`config.mk`:
```
export PLATFORM = asap7
export DESIGN_NAME = console_probe
export DESIGN_NICKNAME = d
export VERILOG_FILES = /design/src/rtl/console_probe.sv
export SDC_FILE = /design/constraint.sdc
export NUM_CORES = 1
export LEC_CHECK = 0
export BUFFER_PORTS_ARGS = -buffer_cell BUFx2_ASAP7_75t_R
export CAP_MARGIN = 10
export CORE_MARGIN = 1.2
export CORE_UTILIZATION = 63
export CORNER = BC
export CTS_CLUSTER_SIZE = 14
export DETAILED_ROUTE_END_ITERATION = 7
export GPL_TIMING_DRIVEN = 0
export PLACE_DENSITY = 0.93
export SYNTH_ARGS = -nofsm -noshare
export SYNTH_HDL_FRONTEND = slang
export SYNTH_SLANG_ARGS = --single-unit
```
`constraint.sdc`:
```
# times in ps, capacitances in fF
create_clock -name m2 -period 370 [get_ports m2]
set_input_delay 55.5 -clock m2 [delete_from_list [all_inputs] [get_ports m2]]
set_output_delay 55.5 -clock m2 [all_outputs]
set_load 3 [all_outputs]
```
`src/rtl/console_probe.sv`:
```
// Power-on console-type detector: grounds CIRAM /CE and /A13 during INIT,
// then samples PPU A13 against /A13 to tell a standard console from a
// new famiclone (which does not drive /A13 as the complement of A13).
module console_probe #(
  parameter int unsigned INIT_CYCLES        = 15,
  parameter int unsigned SAMPLES_PER_LEVEL  = 3,
  parameter int unsigned MISMATCH_THRESHOLD = 1,
  parameter int unsigned SYNC_STAGES        = 2,
  parameter int unsigned PROBE_TIMEOUT      = 65535
) (
  input  logic       m2,
  input  logic       reset_n,
  input  logic       ppu_rd_in,
  input  logic       ppu_a13,
  input  logic       ppu_not_a13,
  input  logic       reprobe,
  output logic       ground_en,
  output logic       init_done,
  output logic       probe_done,
  output logic       new_dendy,
  output logic       probe_timeout,
  output logic [1:0] state
);

  localparam int unsigned INIT_W = $clog2(INIT_CYCLES + 1);
  localparam int unsigned LVL_W  = $clog2(SAMPLES_PER_LEVEL + 1);
  localparam int unsigned MIS_W  = $clog2(MISMATCH_THRESHOLD + 1);
  localparam int unsigned TO_W   = $clog2(PROBE_TIMEOUT + 1);

  localparam logic [INIT_W-1:0] INIT_MAX = INIT_W'(INIT_CYCLES);
  localparam logic [LVL_W-1:0]  LVL_MAX  = LVL_W'(SAMPLES_PER_LEVEL);
  localparam logic [MIS_W-1:0]  MIS_MAX  = MIS_W'(MISMATCH_THRESHOLD);
  localparam logic [TO_W-1:0]   TO_MAX   = TO_W'(PROBE_TIMEOUT);

  typedef enum logic [1:0] {
    ST_INIT  = 2'b00,
    ST_PROBE = 2'b01,
    ST_DONE  = 2'b10
  } state_t;

  logic [SYNC_STAGES-1:0] rd_sync, a13_sync, na13_sync;
  logic s_rd, s_a13, s_na13;

  state_t             state_q, state_d;
  logic [INIT_W-1:0]  init_q, init_d;
  logic [LVL_W-1:0]   lvl0_q, lvl0_d, lvl1_q, lvl1_d;
  logic [MIS_W-1:0]   mis_q, mis_d;
  logic [TO_W-1:0]    to_q, to_d;
  logic ground_q, ground_d, init_done_q, init_done_d;
  logic probe_done_q, probe_done_d, new_dendy_q, new_dendy_d;
  logic timeout_q, timeout_d;
  logic lvl0_open, lvl1_open;

  // Bring the raw PPU pins into the M2 domain; reprobe leaves these alone.
  always_ff @(posedge m2 or negedge reset_n) begin
    if (!reset_n) begin
      rd_sync   <= '1;
      a13_sync  <= '0;
      na13_sync <= '1;
    end else begin
      rd_sync   <= {rd_sync[SYNC_STAGES-2:0], ppu_rd_in};
      a13_sync  <= {a13_sync[SYNC_STAGES-2:0], ppu_a13};
      na13_sync <= {na13_sync[SYNC_STAGES-2:0], ppu_not_a13};
    end
  end

  assign s_rd   = rd_sync[SYNC_STAGES-1];
  assign s_a13  = a13_sync[SYNC_STAGES-1];
  assign s_na13 = na13_sync[SYNC_STAGES-1];

  // State, counters and registered outputs.
  always_ff @(posedge m2 or negedge reset_n) begin
    if (!reset_n) begin
      state_q      <= ST_INIT;
      init_q       <= INIT_MAX;
      lvl0_q       <= '0;
      lvl1_q       <= '0;
      mis_q        <= '0;
      to_q         <= '0;
      ground_q     <= 1'b1;
      init_done_q  <= 1'b0;
      probe_done_q <= 1'b0;
      new_dendy_q  <= 1'b0;
      timeout_q    <= 1'b0;
    end else begin
      state_q      <= state_d;
      init_q       <= init_d;
      lvl0_q       <= lvl0_d;
      lvl1_q       <= lvl1_d;
      mis_q        <= mis_d;
      to_q         <= to_d;
      ground_q     <= ground_d;
      init_done_q  <= init_done_d;
      probe_done_q <= probe_done_d;
      new_dendy_q  <= new_dendy_d;
      timeout_q    <= timeout_d;
    end
  end

  // Next-state and next-output logic; reprobe overrides every state.
  always_comb begin
    state_d      = state_q;
    init_d       = init_q;
    lvl0_d       = lvl0_q;
    lvl1_d       = lvl1_q;
    mis_d        = mis_q;
    to_d         = to_q;
    ground_d     = ground_q;
    init_done_d  = init_done_q;
    probe_done_d = probe_done_q;
    new_dendy_d  = new_dendy_q;
    timeout_d    = timeout_q;
    lvl0_open    = (lvl0_q < LVL_MAX);
    lvl1_open    = (lvl1_q < LVL_MAX);

    if (reprobe) begin
      state_d      = ST_INIT;
      init_d       = INIT_MAX;
      lvl0_d       = '0;
      lvl1_d       = '0;
      mis_d        = '0;
      to_d         = '0;
      ground_d     = 1'b1;
      init_done_d  = 1'b0;
      probe_done_d = 1'b0;
      new_dendy_d  = 1'b0;
      timeout_d    = 1'b0;
    end else begin
      case (state_q)
        ST_INIT: begin
          if (init_q > INIT_W'(1)) begin
            init_d = init_q - INIT_W'(1);
          end else begin
            init_d      = '0;
            state_d     = ST_PROBE;
            ground_d    = 1'b0;
            init_done_d = 1'b1;
          end
        end
        ST_PROBE: begin
          if (to_q != TO_MAX) to_d = to_q + TO_W'(1);
          if (!s_rd) begin
            if (!s_a13 && lvl0_open) lvl0_d = lvl0_q + LVL_W'(1);
            if (s_a13 && lvl1_open)  lvl1_d = lvl1_q + LVL_W'(1);
            // Mismatches only count while both levels are still collecting.
            if ((s_a13 == s_na13) && lvl0_open && lvl1_open && (mis_q < MIS_MAX))
              mis_d = mis_q + MIS_W'(1);
          end
          if (mis_d == MIS_MAX) new_dendy_d = 1'b1;
          if ((lvl0_d == LVL_MAX) && (lvl1_d == LVL_MAX)) begin
            state_d      = ST_DONE;
            probe_done_d = 1'b1;
          end else if (to_d == TO_MAX) begin
            state_d      = ST_DONE;
            probe_done_d = 1'b1;
            timeout_d    = 1'b1;
          end
        end
        ST_DONE: begin
        end
        default: begin
          state_d = ST_INIT;
          init_d  = INIT_MAX;
        end
      endcase
    end
  end

  assign ground_en     = ground_q;
  assign init_done     = init_done_q;
  assign probe_done    = probe_done_q;
  assign new_dendy     = new_dendy_q;
  assign probe_timeout = timeout_q;
  assign state         = state_q;

endmodule
```
After elaboration in Yosys (flattened, before gate mapping)
Index checks and enable logic that the tools add are counted.
{"block": "op_classes", "reduce_logical": 19, "n_addsub": 5, "magnitude_cmp": 4, "n_mux": 47, "eq_ne": 13}
{"operator": "$mux W16", "count": 5}
{"operator": "$mux W2", "count": 16}
{"operator": "$mux W1", "count": 22}
{"operator": "$add A16 B1 Y16 const B", "count": 1}
{"operator": "$eq A16 B16 Y1 const B", "count": 1}
{"operator": "$ne A16 B16 Y1 const B", "count": 1}
{"operator": "$mux W4", "count": 2}
{"operator": "$pmux W4 S2", "count": 1}
{"operator": "$reduce_bool A2 Y1", "count": 4}
{"operator": "$eq A2 B2 Y1 const B", "count": 3}
{"operator": "$logic_and A1 B1 Y1", "count": 6}
{"operator": "$ne A2 B2 Y1 const B", "count": 3}
{"operator": "$pmux W2 S3", "count": 1}
{"operator": "$reduce_and A2 Y1", "count": 3}
{"operator": "$reduce_and A3 Y1", "count": 2}
{"operator": "$add A2 B1 Y2 const B", "count": 2}
{"operator": "$gt A4 B1 Y1 const B", "count": 1}
{"operator": "$lt A2 B2 Y1 const B", "count": 2}
{"operator": "$ne A4 B4 Y1 const B", "count": 1}
{"operator": "$sub A4 B1 Y4 const B", "count": 1}
{"operator": "$ne A3 B3 Y1 const B", "count": 1}
{"operator": "$reduce_bool A3 Y1", "count": 1}
{"operator": "$eq A2 B1 Y1 const B", "count": 1}
{"operator": "$logic_not A2 Y1", "count": 1}
{"operator": "6 further kinds", "count": 6}
{"block": "word_totals", "output_inout_bits": 7, "reg_bits": 38, "elab_cells": 102, "in_bits": 6}

Depth between registers and ports, before layout
Gate-level depths: netlist (run 1).
{"block": "logic_depth", "word_depth": 11, "mapped_depth": 10, "mapped_depth_nobuf": 6}

Least setup slack after synthesis (run 1)
No wires, ideal clock.
{"block": "synth_path", "path_type": "reg2reg", "start": "register to_q[2]", "end": "register probe_done_q, in the netlist probe_done", "required_ps": 354.9, "arrival_ps": 246.3, "synth_period_minus_slack_ps": 261.4, "n_path_buf": 2, "setup_ps": 15.1, "path_slack_ps": 108.6, "stages_incl_launch_ff": 9, "path_cell_list": "DFFASRHQNx1 OR5x1 BUFx6f OR2x2 BUFx6f OR5x1 AO221x1 OR5x1 NAND2x1"}
{"block": "synth_between", "elab_chain_cells": 7, "word_cells_on_any_way": 8, "cone_classes": "add/sub (1); eq/ne (2); mux (3); reduce/logical (2)"}
{"element": "start: declaration", "line": "48", "rtl": "logic [TO_W-1:0] to_q, to_d;"}
{"element": "start signal: assignment", "line": "91", "rtl": "to_q <= to_d;"}
{"element": "$add A16 B1 Y16 / $ne A16 B16 Y1 (equally long branches)", "line": "141", "rtl": "if (to_q != TO_MAX) to_d = to_q + TO_W'(1);"}
{"element": "$mux W16 (*)", "line": "141"}
{"element": "$mux W16 (*)", "line": "129", "rtl": "case (state_q)"}
{"element": "$mux W16 (*)", "line": "116", "rtl": "if (reprobe) begin"}
{"element": "$eq A16 B16 Y1 (*)", "line": "153", "rtl": "end else if (to_d == TO_MAX) begin"}
{"element": "$reduce_bool A3 Y1 (no source line) (*)"}
{"element": "$reduce_and A2 Y1 (no source line) (*)"}
{"element": "end signal: assignment", "line": "94", "rtl": "probe_done_q <= probe_done_d;"}
{"element": "end: declaration", "line": "50", "rtl": "logic probe_done_q, probe_done_d, new_dendy_q, new_dendy_d;"}
Every way passes the cells marked *; elsewhere a longest branch is shown, timed or not. The select of a mux whose other input is x is not followed.
A chain may end at the register's enable or synchronous reset.

Final worst setup path (run 1)
Same ends and word-level chain as after synthesis.

==> results of run 1 <==
## cells in the mapped netlist (5+ instances only)
cell,count
NOR2x1,9
NAND2x1,10
AND3x1,7
AND2x2,6
OR3x1,15
INVx1,25
OR4x1,9
OAI21x1,11
AO21x1,13
OA211x2,5
DFFASRHQNx1,38
OA21x2,9
OR5x1,6
BUFx2,12
## power groups by stage
stage / Sequential, mW / Combinational, mW / Clock (mW)
2_1_floorplan: 0.102 / 0.0113 / 0
3_3_place_gp: 0.103 / 0.0161 / 0
3_5_place_dp: 0.103 / 0.0163 / 0
4_1_cts: 0.0995 / 0.0163 / 0.103
5_1_grt: 0.0997 / 0.0178 / 0.107
6_report: 0.0996 / 0.0165 / 0.102
## layer usage
| layer | up-vias | share of wire (%) |
|---|---|---|
| M1 | 838 | - |
| M2 | 1252 | 36 |
| M3 | 152 | 52 |
| M4 | 12 | 9.8 |
| M5 | 0 | 1.9 |
| M6 | 0 | 0 |
| M7 | - | 0 |
## stage by stage
stage                     setup slack, ps  hold slack, ps
final                                90.8            12.7
after global routing                 83.5            10.6
after CTS                            92.8            11.9
after detailed placement             96.3            31.5
after global placement               97.2            31.1
after floorplan                       109            29.7
## sequential cells by signal, summed over array words and instances (netlist names)
signal and count:
probe_timeout 1, init_done 1, lvl0_q 2, to_q 16, new_dendy 1, mis_q 1
ground_en 1, lvl1_q 2, state 2, probe_done 1, a13_sync 2, rd_sync 2
init_q 4, na13_sync 2
## critical path: stages, from the launching register on
cell and delay, ps:
DFFASRHQNx1 60, OR5x1 39, BUFx6f 17, OR2x2 18
BUFx6f 14, OR5x1 40, AO221x1 23, OR5x1 39
NAND2x1 13
## cells by family after synthesis
| family | after synthesis | share of synthesized area (%) |
|---|---|---|
| AO/OA/AOI/OAI | 57 | 21.0 |
| XOR/XNOR | 5 | 2.54 |
| buffers and inverters | 41 | 7.99 |
| flip-flops | 38 | 45.6 |
| other | 1 | 0.139 |
| AND/OR/NAND/NOR | 75 | 22.8 |
## cell usage in the layout (no fill, tap or decap), types with 2 or more instances in the layout
master | synthesis | final
OR4x1 | 9 | 9
TIEHIx1 | 1 | 38
OAI22x1 | 4 | 4
BUFx2 | 12 | 29
XNOR2x2 | 4 | 4
OA211x2 | 5 | 5
AO221x1 | 3 | 3
OR3x1 | 15 | 15
AOI211x1 | 2 | 2
AND5x1 | 2 | 2
NAND2x1 | 10 | 10
AOI21x1 | 4 | 4
AO21x1 | 13 | 13
BUFx6f | 3 | 3
NOR2x1 | 9 | 9
OA21x2 | 9 | 9
AO32x1 | 2 | 2
OAI21x1 | 11 | 11
AND2x2 | 6 | 6
OR2x2 | 4 | 4
OR5x1 | 6 | 6
DFFASRHQNx1 | 38 | 38
AND3x1 | 7 | 7
INVx1 | 25 | 25
OR3x4 | 3 | 3
## area by class of cell
class | instances | area [sq um] | area share (%)
Multi-Input combinational cell | 137 | 14.6 | 40.2
Sequential cell | 38 | 14.4 | 39.7
Tie cell | 38 | 1.66 | 4.58
Tap cell | 50 | 1.46 | 4.02
Buffer | 16 | 1.43 | 3.94
Inverter | 25 | 1.09 | 3.01
Clock buffer | 8 | 0.846 | 2.33
Timing Repair Buffer | 11 | 0.802 | 2.21
## worst paths after layout
path / cells past startpoint / startpoint / endpoint / slack, ps
setup / recovery: 8 / to_q[2] / probe_done / 91
hold / removal: 1 / ppu_a13 / a13_sync[0] / 13
setup reg to reg: 8 / to_q[2] / probe_done / 91
hold reg to reg: 1 / na13_sync[0] / na13_sync[1] / 30
max in group asynchronous: 1 / reset_n / rd_sync[1] / 277
min in group asynchronous: 1 / reset_n / to_q[5] / 37
==> metrics.md, run 1 <==
| Metric | Value |
|---|---|
| Outcome | completed |
| Via Count | roughly 2,300 |
| Placed insts | 315 |
| Area Growth Syn to Fin | 15.0% |
| M3 Usage GRT | about 16% |
| Cells after Synth | 217 |
| Drt wl/cell | 1.64 um |
| WL M2 | 193 um |
| Grt ovf | 0 |
| Final setup viols | 0 |
| Share of layout cells above drive strength 1 | 26.0% |
| IO Pins | 13 |
| Remaining DRCs | 0 |
| Synth Area per Inst | roughly 0.15 sq um |
| Largest net degree at the start of global routing | 39 |
| Pwr Total | roughly 0.22 mW |
| DP HPWL | 377 um |
| Placed Area | around 35 sq um |
| Tightest Pin Transition | approximately 130 ps |
| Vias per inst | 6.98 |
| Pwr Density | around 6000 nW/um^2 |
| Synth cell types | 35 |
| Fin nets | 278 |
| Synth Cell Area | 31.6 sq um |
| CTS resizes | 0 |
| Yosys top cell area share | 45.6% |
| #FFs+latches synth | 38 |
| Cell taking the most area after synthesis | DFFASRHQNx1 |
| Clock skew | 3.34 ps |
| Final Non-Filler Cells | 323 |
| Post-DRT Antenna Nets | 0 |
| CP Launch Type | register |
| Worst min path class | input port to register |
| CP Data Required Time | around 400 ps |
| DR iter-0 viols | 51 |
| Final period utilization | between 70% and 80% |
| Final Critical Period | around 280 ps |
| Die height | around 9.5 um |
| Top_reg_cell synth | DFFASRHQNx1 |
| CTS tree | built |
| Fill cells | roughly 230 |
| Clk slew on worst S/H paths | about 25 ps |
| Cell area after layout | around 36 sq um |
| Die width | between 9 and 10 um |
| M3 wire len | between 200 and 300 um |
| Max VDD drop | 2.03 mV |
| Lkg Pwr | ~18 nW |
| Buffers on Ports | 11 |
| Initial cell density of the core | between 60% and 70% |
| Fmax | approximately 3600 MHz |
| First-pass GRT wire length | 913 um |
| Synth area leaders | DFFASRHQNx1 (46%), OR3x1 (4.2%), OAI21x1 (4.1%) |
| Worst slew margin | between 50% and 60% |
| Clk sinks | 38 |
| Crit path DAT | 306 ps |
| Sequential area share after synthesis | between 40% and 50% |
| CTS max path bufs | 2 |
| Yosys warning count | 1 |
| Post-synth ARST share | 100% |
| Net Sw Frac | between 20% and 30% |
| Vias in the first global route | roughly 2,000 |
| Finished Core Util | between 70% and 80% |
| Net Sw Power | 0.0642 mW |
| Final hold viol count | 0 |
| Routed WL | approximately 530 um |
| Count of maximum capacitance violations | 0 |
| Core area | 47.4 sq um |
| Crit path max fanout | 9 |
| Setup_tns | 0 ps |
| Clock root buffer | BUFx2 |
| Sequential share of power | between 40% and 50% |
| Drt pass-1 iters | 4 |
| Ant. Diodes | 0 |
| Max-slew violation count | 0 |
| Power share of the clock group | 46.8% |
| Internal power | roughly 0.15 mW |
| Die ar. | roughly 90 sq um |
| Worst-Skew Late Latency | between 30 and 40 ps |
| Hold_buf cts | 0 |
| Crit path capture type | register |
| TritonCTS buffer count | 5 |
| All-Layer GR Usage | around 7.9% |
| Critical path class | register to register |
| RSZ-0062 raised after global routing | no |
| M2 usage | 17.9% |
| Floorplan row count | 25 |
| Post-CTS setup buffers | 0 |
| Routability cong. | around 0.53 |
| H-tree Lvls | 2 |
| WL M4 | between 50 and 60 um |
| Busiest layer in global routing | M2 |
| M4 usage | 2.19% |
| Combinational power share | around 7.6% |
(Power assumes the default switching activity.)
==> run 2: changes to the inputs <==
--- a/config.mk
+++ b/config.mk
@@ -8,12 +8,12 @@
 export BUFFER_PORTS_ARGS = -buffer_cell BUFx2_ASAP7_75t_R
 export CAP_MARGIN = 10
 export CORE_MARGIN = 1.2
-export CORE_UTILIZATION = 63
+export CORE_UTILIZATION = 61
 export CORNER = BC
 export CTS_CLUSTER_SIZE = 14
 export DETAILED_ROUTE_END_ITERATION = 7
 export GPL_TIMING_DRIVEN = 0
-export PLACE_DENSITY = 0.93
+export PLACE_DENSITY = 0.91
 export SYNTH_ARGS = -nofsm -noshare
 export SYNTH_HDL_FRONTEND = slang
 export SYNTH_SLANG_ARGS = --single-unit
==> constraint.sdc (replaced) <==
# times in ps, capacitances in fF
create_clock -name m2 -period 260 [get_ports m2]
set_input_delay 39 -clock m2 [delete_from_list [all_inputs] [get_ports m2]]
set_output_delay 39 -clock m2 [all_outputs]
set_load 3 [all_outputs]
==> metrics.md, run 2 (synthesized netlist as in run 1, its figures left out) <==
| Metric | Value |
|---|---|
| Outcome | completed |
| Worst slew margin | 59.1% (+0.89 points) |
| Net Sw Power | 0.0865 mW (+35%) |
| Power share of the clock group | 39.7% (-7.1 points) |
| Combinational power share | 8.9% (+1.3 points) |
| Routed WL | 544 um (+2.4%) |
| Reg with most FFs | to_q |
| CTS max path bufs | 2 (unchanged) |
| RSZ-0062 raised after global routing | no |
| Tightest Pin Transition | 131 ps (-2.85 ps) |
| Buffers on Ports | 11 (unchanged) |
| Ant. Diodes | 0 (unchanged) |
| DP HPWL | 389 um (+3.1%) |
| TritonCTS buffer count | 5 (unchanged) |
| Area Growth Syn to Fin | 16.4% |
| CP Launch Type | register |
| Most frequent cell on the critical path | OR5x1 |
| Pwr Total | 0.276 mW (+26%) |
| Final worst slack | 7.88 ps (-83.0 ps) |
| Clock skew | 4.07 ps (+0.724 ps) |
| Critical path class | register to register |
| H-tree Lvls | 2 (unchanged) |
| Largest net degree at the start of global routing | 39 (unchanged) |
| Vias in the first global route | 2,048 (+1.5%) |
| Floorplan row count | 26 (+4.0%) |
| Largest register FFs | 16 (unchanged) |
| Crit path DAT | 278 ps (-28 ps) |
| Worst min path class | input port to register |
| Die ar. | 92.1 sq um (+2.4%) |
| Setup WS pre-CTS | -6.72 ps (-103 ps) |
| WL M4 | 57 um (+9.6%) |
| Final period utilization | 97.0% (+22 points) |
| Initial cell density of the core | 63.1% (-3.5 points) |
| Worst Path Buf+Inv | 1 (-1) |
| Fmax | 3970 MHz (+11%) |
| Grt ovf | 0 (unchanged) |
| Final setup viols | 0 (unchanged) |
| Sequential share of power | 51.4% (+5.7 points) |
| Core area | 50.0 sq um (+5.6%) |
| CP Data Required Time | 286 ps (-111 ps) |
| Most frequent cells in the layout | DFFASRHQNx1 (38), TIEHIx1 (38), BUFx2 (31) |
| Share of layout cells above drive strength 1 | 28.2% (+2.2 points) |
| Pwr Density | 7490 nW/um^2 (+25%) |
| Worst-Skew Late Latency | 39 ps (about the same) |
| Final hold viol count | 0 (unchanged) |
| Final Critical Period | 252 ps (-27.0 ps) |
| Clk slew on worst S/H paths | 24 ps (about the same) |
| All-Layer GR Usage | 7.81% (-0.041 points) |
| Largest regs | to_q x16, init_q x4 |
| WL M2 | 189 um (-2.1%) |
| M3 wire len | 288 um (+5.1%) |
| First-pass GRT wire length | 908 um (-0.55%) |
| Setup_tns | 0 ps (unchanged) |
| DR iter-0 viols | 33 (-35%) |
| Die height | 9.60 um (+1.2%) |
| Lkg Pwr | 18.6 nW (+3.4%) |
| Clk sinks | 38 (unchanged) |
| Crit path max fanout | 8 (-1) |
| IO Pins | 13 (unchanged) |
| Routability cong. | 0.527 (-1.0%) |
| Remaining DRCs | 0 (unchanged) |
| Drt wl/cell | 1.64 um (-0.33%) |
| Internal power | 0.189 mW (+23%) |
| Vias per inst | 6.82 (-2.3%) |
| Crit path max-delay family | simple AND/OR/NAND/NOR gates |
| Drt pass-1 iters | 4 (unchanged) |
| Max-slew violation count | 0 (unchanged) |
| Count of maximum capacitance violations | 0 (unchanged) |
| Slowest stage delay, CP | 41 ps (-19 ps) |
| Net Sw Frac | 31.4% (+1.9 points) |
| Slowest-stage cell, CP | DFFASRHQNx1 |
| Crit path capture type | register |
| Cell Chain, Critical Path | BUFx2 > OR3x2 > OR2x2 > OR5x1 > AO221x1 > OR5x1 > NAND2x1 |
| CTS tree | built |
| Via Count | 2,264 (+0.44%) |
| Die width | 9.60 um (+1.2%) |
| Clock root buffer | BUFx2 |
| Post-DRT Antenna Nets | 0 (unchanged) |
| Max VDD drop | 2.07 mV (+1.9%) |
| Fin nets | 287 (+3.2%) |
[run 2: cell type report]
class | count | area [sq um]
buffer | 13 | 1.02
clock buffer | 6 | 0.539
fill | 271 | 13.3
inverter | 25 | 1.09
multi-input combinational | 137 | 14.7
sequential | 38 | 14.4
tap | 52 | 1.52
tie | 38 | 1.66
timing repair buffer | 23 | 1.87
[run 2: routing by layer]
layer | GRT usage, % | share of wire, % | vias up
M2 | 17.2 | 35 | 1248
M1 | - | - | 854
M7 | 0 | 0 | -
M6 | 0 | 0 | 0
M4 | 2.45 | 10 | 15
M3 | 16.5 | 53 | 147
M5 | 1.75 | 1.5 | 0
[run 2: what timing repair did]
action | in CTS | in global routing
gates resized for setup | 1 | 1
hold buffers | 3 | 0
setup buffers | 8 | 1
endpoints found under the hold margin | 3 | 0
setup endpoints to repair | 4 | 4
pin swaps | 6 | 5
[run 2: path summary, 6_finish.rpt]
path / from / end / slack (ps) / depth (start not counted)
min in group asynchronous: reset_n / to_q[4] / 20 / 1
hold / removal: ppu_a13 / a13_sync[0] / 9 / 2
max in group asynchronous: reset_n / rd_sync[1] / 181 / 1
hold reg to reg: na13_sync[0] / na13_sync[1] / 31 / 1
setup reg to reg: to_q[5] / state[1] / 8 / 7
setup / recovery: to_q[5] / state[1] / 8 / 7
[run 2: stage by stage]
stage	std cells	util, %	hold WS, ps	instance area, sq um
4_1_cts	333	73.8	8.59	36.9
6_report	332	73.5	8.68	36.8
3_3_place_gp	317	71.0	30.9	35.5
2_1_floorplan	254	-	13.2	33.2
5_1_grt	332	73.5	7.09	36.8
3_5_place_dp	317	71.0	31.3	35.5
[run 2: power groups by stage]
stage | logic, mW | clock network (mW) | registers [mW]
floorplan | 0.0161 | 0 | 0.146
global placement | 0.0229 | 0 | 0.146
detailed placement | 0.0232 | 0 | 0.146
CTS | 0.0242 | 0.111 | 0.142
global route | 0.0261 | 0.117 | 0.142
finish | 0.0245 | 0.109 | 0.142
==> run 3: changes to the inputs <==
--- a/config.mk
+++ b/config.mk
@@ -14,6 +14,7 @@
 export DETAILED_ROUTE_END_ITERATION = 7
 export GPL_TIMING_DRIVEN = 0
 export PLACE_DENSITY = 0.91
+export SETUP_SLACK_MARGIN = 50.0
 export SYNTH_ARGS = -nofsm -noshare
 export SYNTH_HDL_FRONTEND = slang
 export SYNTH_SLANG_ARGS = --single-unit
==> metrics.md, run 3 (synthesized netlist as in run 1, its figures left out) <==
| Metric | Value |
|---|---|
| Final hold viol count | 0 (unchanged) |
| Cell area after layout | 38.3 sq um (+4.1%) |
| Final hold slack | 7.06 ps (-1.62 ps) |
| CP Data Required Time | 287 ps (about the same) |
| Critical path class | register to register |
| Largest regs | to_q x16, init_q x4 |
| Share of layout cells above drive strength 1 | 30.9% (+2.7 points) |
| Sequential share of power | 44.7% (-6.7 points) |
| Lkg Pwr | 21.5 nW (+16%) |
| TritonCTS buffer count | 5 (unchanged) |
| Largest net degree at the start of global routing | 39 (unchanged) |
| Fmax | 3880 MHz (-2.1%) |
| Reg with most FFs | to_q |
| Final Critical Period | 257 ps (+5.37 ps) |
| Die width | 9.60 um (unchanged) |
| Clk sinks | 38 (unchanged) |
| Power share of the clock group | 47.5% (+7.8 points) |
| Net Sw Power | 0.0932 mW (+7.8%) |
| H-tree Lvls | 2 (unchanged) |
| Register area | 14.4 sq um (unchanged) |
| DP HPWL | 388 um (-0.36%) |
| Outcome | completed |
| Worst slew margin | 57.9% (-1.2 points) |
| Clk slew on worst S/H paths | 27 ps (+3 ps) |
| Tightest Pin Transition | 135 ps (+3.92 ps) |
| Reg2Reg Capture Point | probe_done |
| Fill cells | 239 (-12%) |
| Worst min path class | input port to register |
| Area Growth Syn to Fin | 21.2% |
| CTS max path bufs | 2 (unchanged) |
| Pwr Density | 8270 nW/um^2 (+10%) |
| DR iter-0 viols | 42 (+27%) |
| Worst Setup EP | probe_done |
| Flop-to-flop setup slack | 3 ps (-5 ps) |
| Floorplan row count | 26 (unchanged) |
| Drt pass-1 iters | 3 (-1) |
| Net Sw Frac | 29.4% (-2.0 points) |
| Most frequent cells in the layout | DFFASRHQNx1 (38), TIEHIx1 (38), BUFx2 (30) |
| Initial cell density of the core | 63.1% (unchanged) |
| Grt ovf | 0 (unchanged) |
| Fin nets | 294 (+2.4%) |
| IO Pins | 13 (unchanged) |
| Crit path max fanout | 6 (-2) |
| CTS tree | built |
| Max-slew violation count | 0 (unchanged) |
| Area of the multi-input gates | 14.8 sq um (+1.2%) |
| Core area | 50.0 sq um (unchanged) |
| RSZ-0062 raised after global routing | yes |
| FF-to-FF path depth | 9 (+2) |
| CP Launch Point | to_q[0] |
| Routability cong. | 0.526 (-0.21%) |
| Pwr Total | 0.317 mW (+15%) |
| Internal power | 0.224 mW (+18%) |
| Placed insts | 317 (unchanged) |
| Crit path capture type | register |
| Vias per inst | 6.81 (-0.11%) |
| Final worst slack | 2.51 ps (-5.37 ps) |
| Final setup viols | 0 (unchanged) |
| Clock root buffer | BUFx2 |
| Clock skew | 4.44 ps (+0.376 ps) |
| Combinational power share | 7.8% (-1.1 points) |
| Ant. Diodes | 0 (unchanged) |
| All-Layer GR Usage | 8.01% (+0.20 points) |
| CP Launch Type | register |
| M3 wire len | 303 um (+5.2%) |
| Post-DRT Antenna Nets | 0 (unchanged) |
| Vias in the first global route | 2,055 (+0.34%) |
| Worst-Skew Late Latency | 41 ps (+2 ps) |
| Die ar. | 92.1 sq um (unchanged) |
| Final Non-Filler Cells | 340 (+2.4%) |
| Count of maximum capacitance violations | 0 (unchanged) |
| Max VDD drop | 3.45 mV (+66%) |
| Final period utilization | 99.0% (+2.1 points) |
| Die height | 9.60 um (unchanged) |
| Remaining DRCs | 0 (unchanged) |
| Placed Area | 35.7 sq um (+0.53%) |
| WL M2 | 200 um (+5.8%) |
| Setup_tns | 0 ps (unchanged) |
| Buffers on Ports | 11 (unchanged) |
| Drt wl/cell | 1.66 um (+1.2%) |
| Largest register FFs | 16 (unchanged) |
| Via Count | 2,316 (+2.3%) |
| RR Startpoint | to_q[0] |
| Setup WS pre-CTS | -4.17 ps (+2.55 ps) |
| First-pass GRT wire length | 932 um (+2.6%) |
| Routed WL | 564 um (+3.7%) |
| Crit path DAT | 284 ps (+6 ps) |
| Finished Core Util | 76.5% (+3.0 points) |
| WL M4 | 50 um (-12%) |
run 3: changes by cell type in the layout (fill, tap and decap cells not counted), moves of 2 or more:
| cell | change |
|---|---|
| BUFx6f | +7 |
| AND2x2 | -2 |
| AND2x4 | +2 |
| BUFx12 | +2 |
| NAND2x1 | -2 |
| NAND2x2 | +2 |
run 3: critical path: stages, from the launching register on:
cell and delay (ps):
DFFASRHQNx1 46, BUFx6f 15, OR5x1 33, BUFx6f 15, OR2x2 17, BUFx6f 14, OR5x1 32, AO221x1 23
OR5x1 37, NAND2x1 10
run 3: how the worst min path moves through the flow:
stage                     startpoint         end  slack, ps  cells after the start
after floorplan              reset_n   ground_en         13                      0
after global placement    rd_sync[0]  rd_sync[1]         31                      1
after detailed placement  rd_sync[0]  rd_sync[1]         32                      1
after CTS                  ppu_rd_in  rd_sync[0]          8                      2
after global routing       ppu_rd_in  rd_sync[0]          5                      2
final                      ppu_rd_in  rd_sync[0]          7                      2
run 3: layout make-up:
class / instances / share of cell area [%]
Sequential cell: 38 / 37.6
Clock buffer: 7 / 2.17
Tap cell: 52 / 3.96
Multi-Input combinational cell: 137 / 38.8
Buffer: 16 / 4.00
Inverter: 25 / 2.89
Timing Repair Buffer: 27 / 6.25
Tie cell: 38 / 4.34
run 3: repair_timing:
action | 4_1_cts | 5_1_grt
endpoints found under the setup margin | 17 | 18
setup buffers | 10 | 3
pin swaps | 15 | 11
hold buffers | 3 | 0
hold endpoints to repair | 3 | 0
resized for setup | 3 | 8
run 3: metal layers:
metal  share of wire [%]  track usage [%]  vias up
M7                     0                0        -
M6                     0                0        0
M5                   1.6             2.03        0
M4                   8.9             2.40       11
M3                    54             16.8      124
M2                    35             17.6     1312
M1                     -                -      869
run 3: power by group through the flow:
stage	registers, mW	logic [mW]	clock network [mW]
floorplan	0.146	0.0161	0
global placement	0.146	0.0230	0
detailed placement	0.146	0.0233	0
CTS	0.142	0.0243	0.149
global route	0.142	0.0262	0.157
finish	0.142	0.0247	0.150
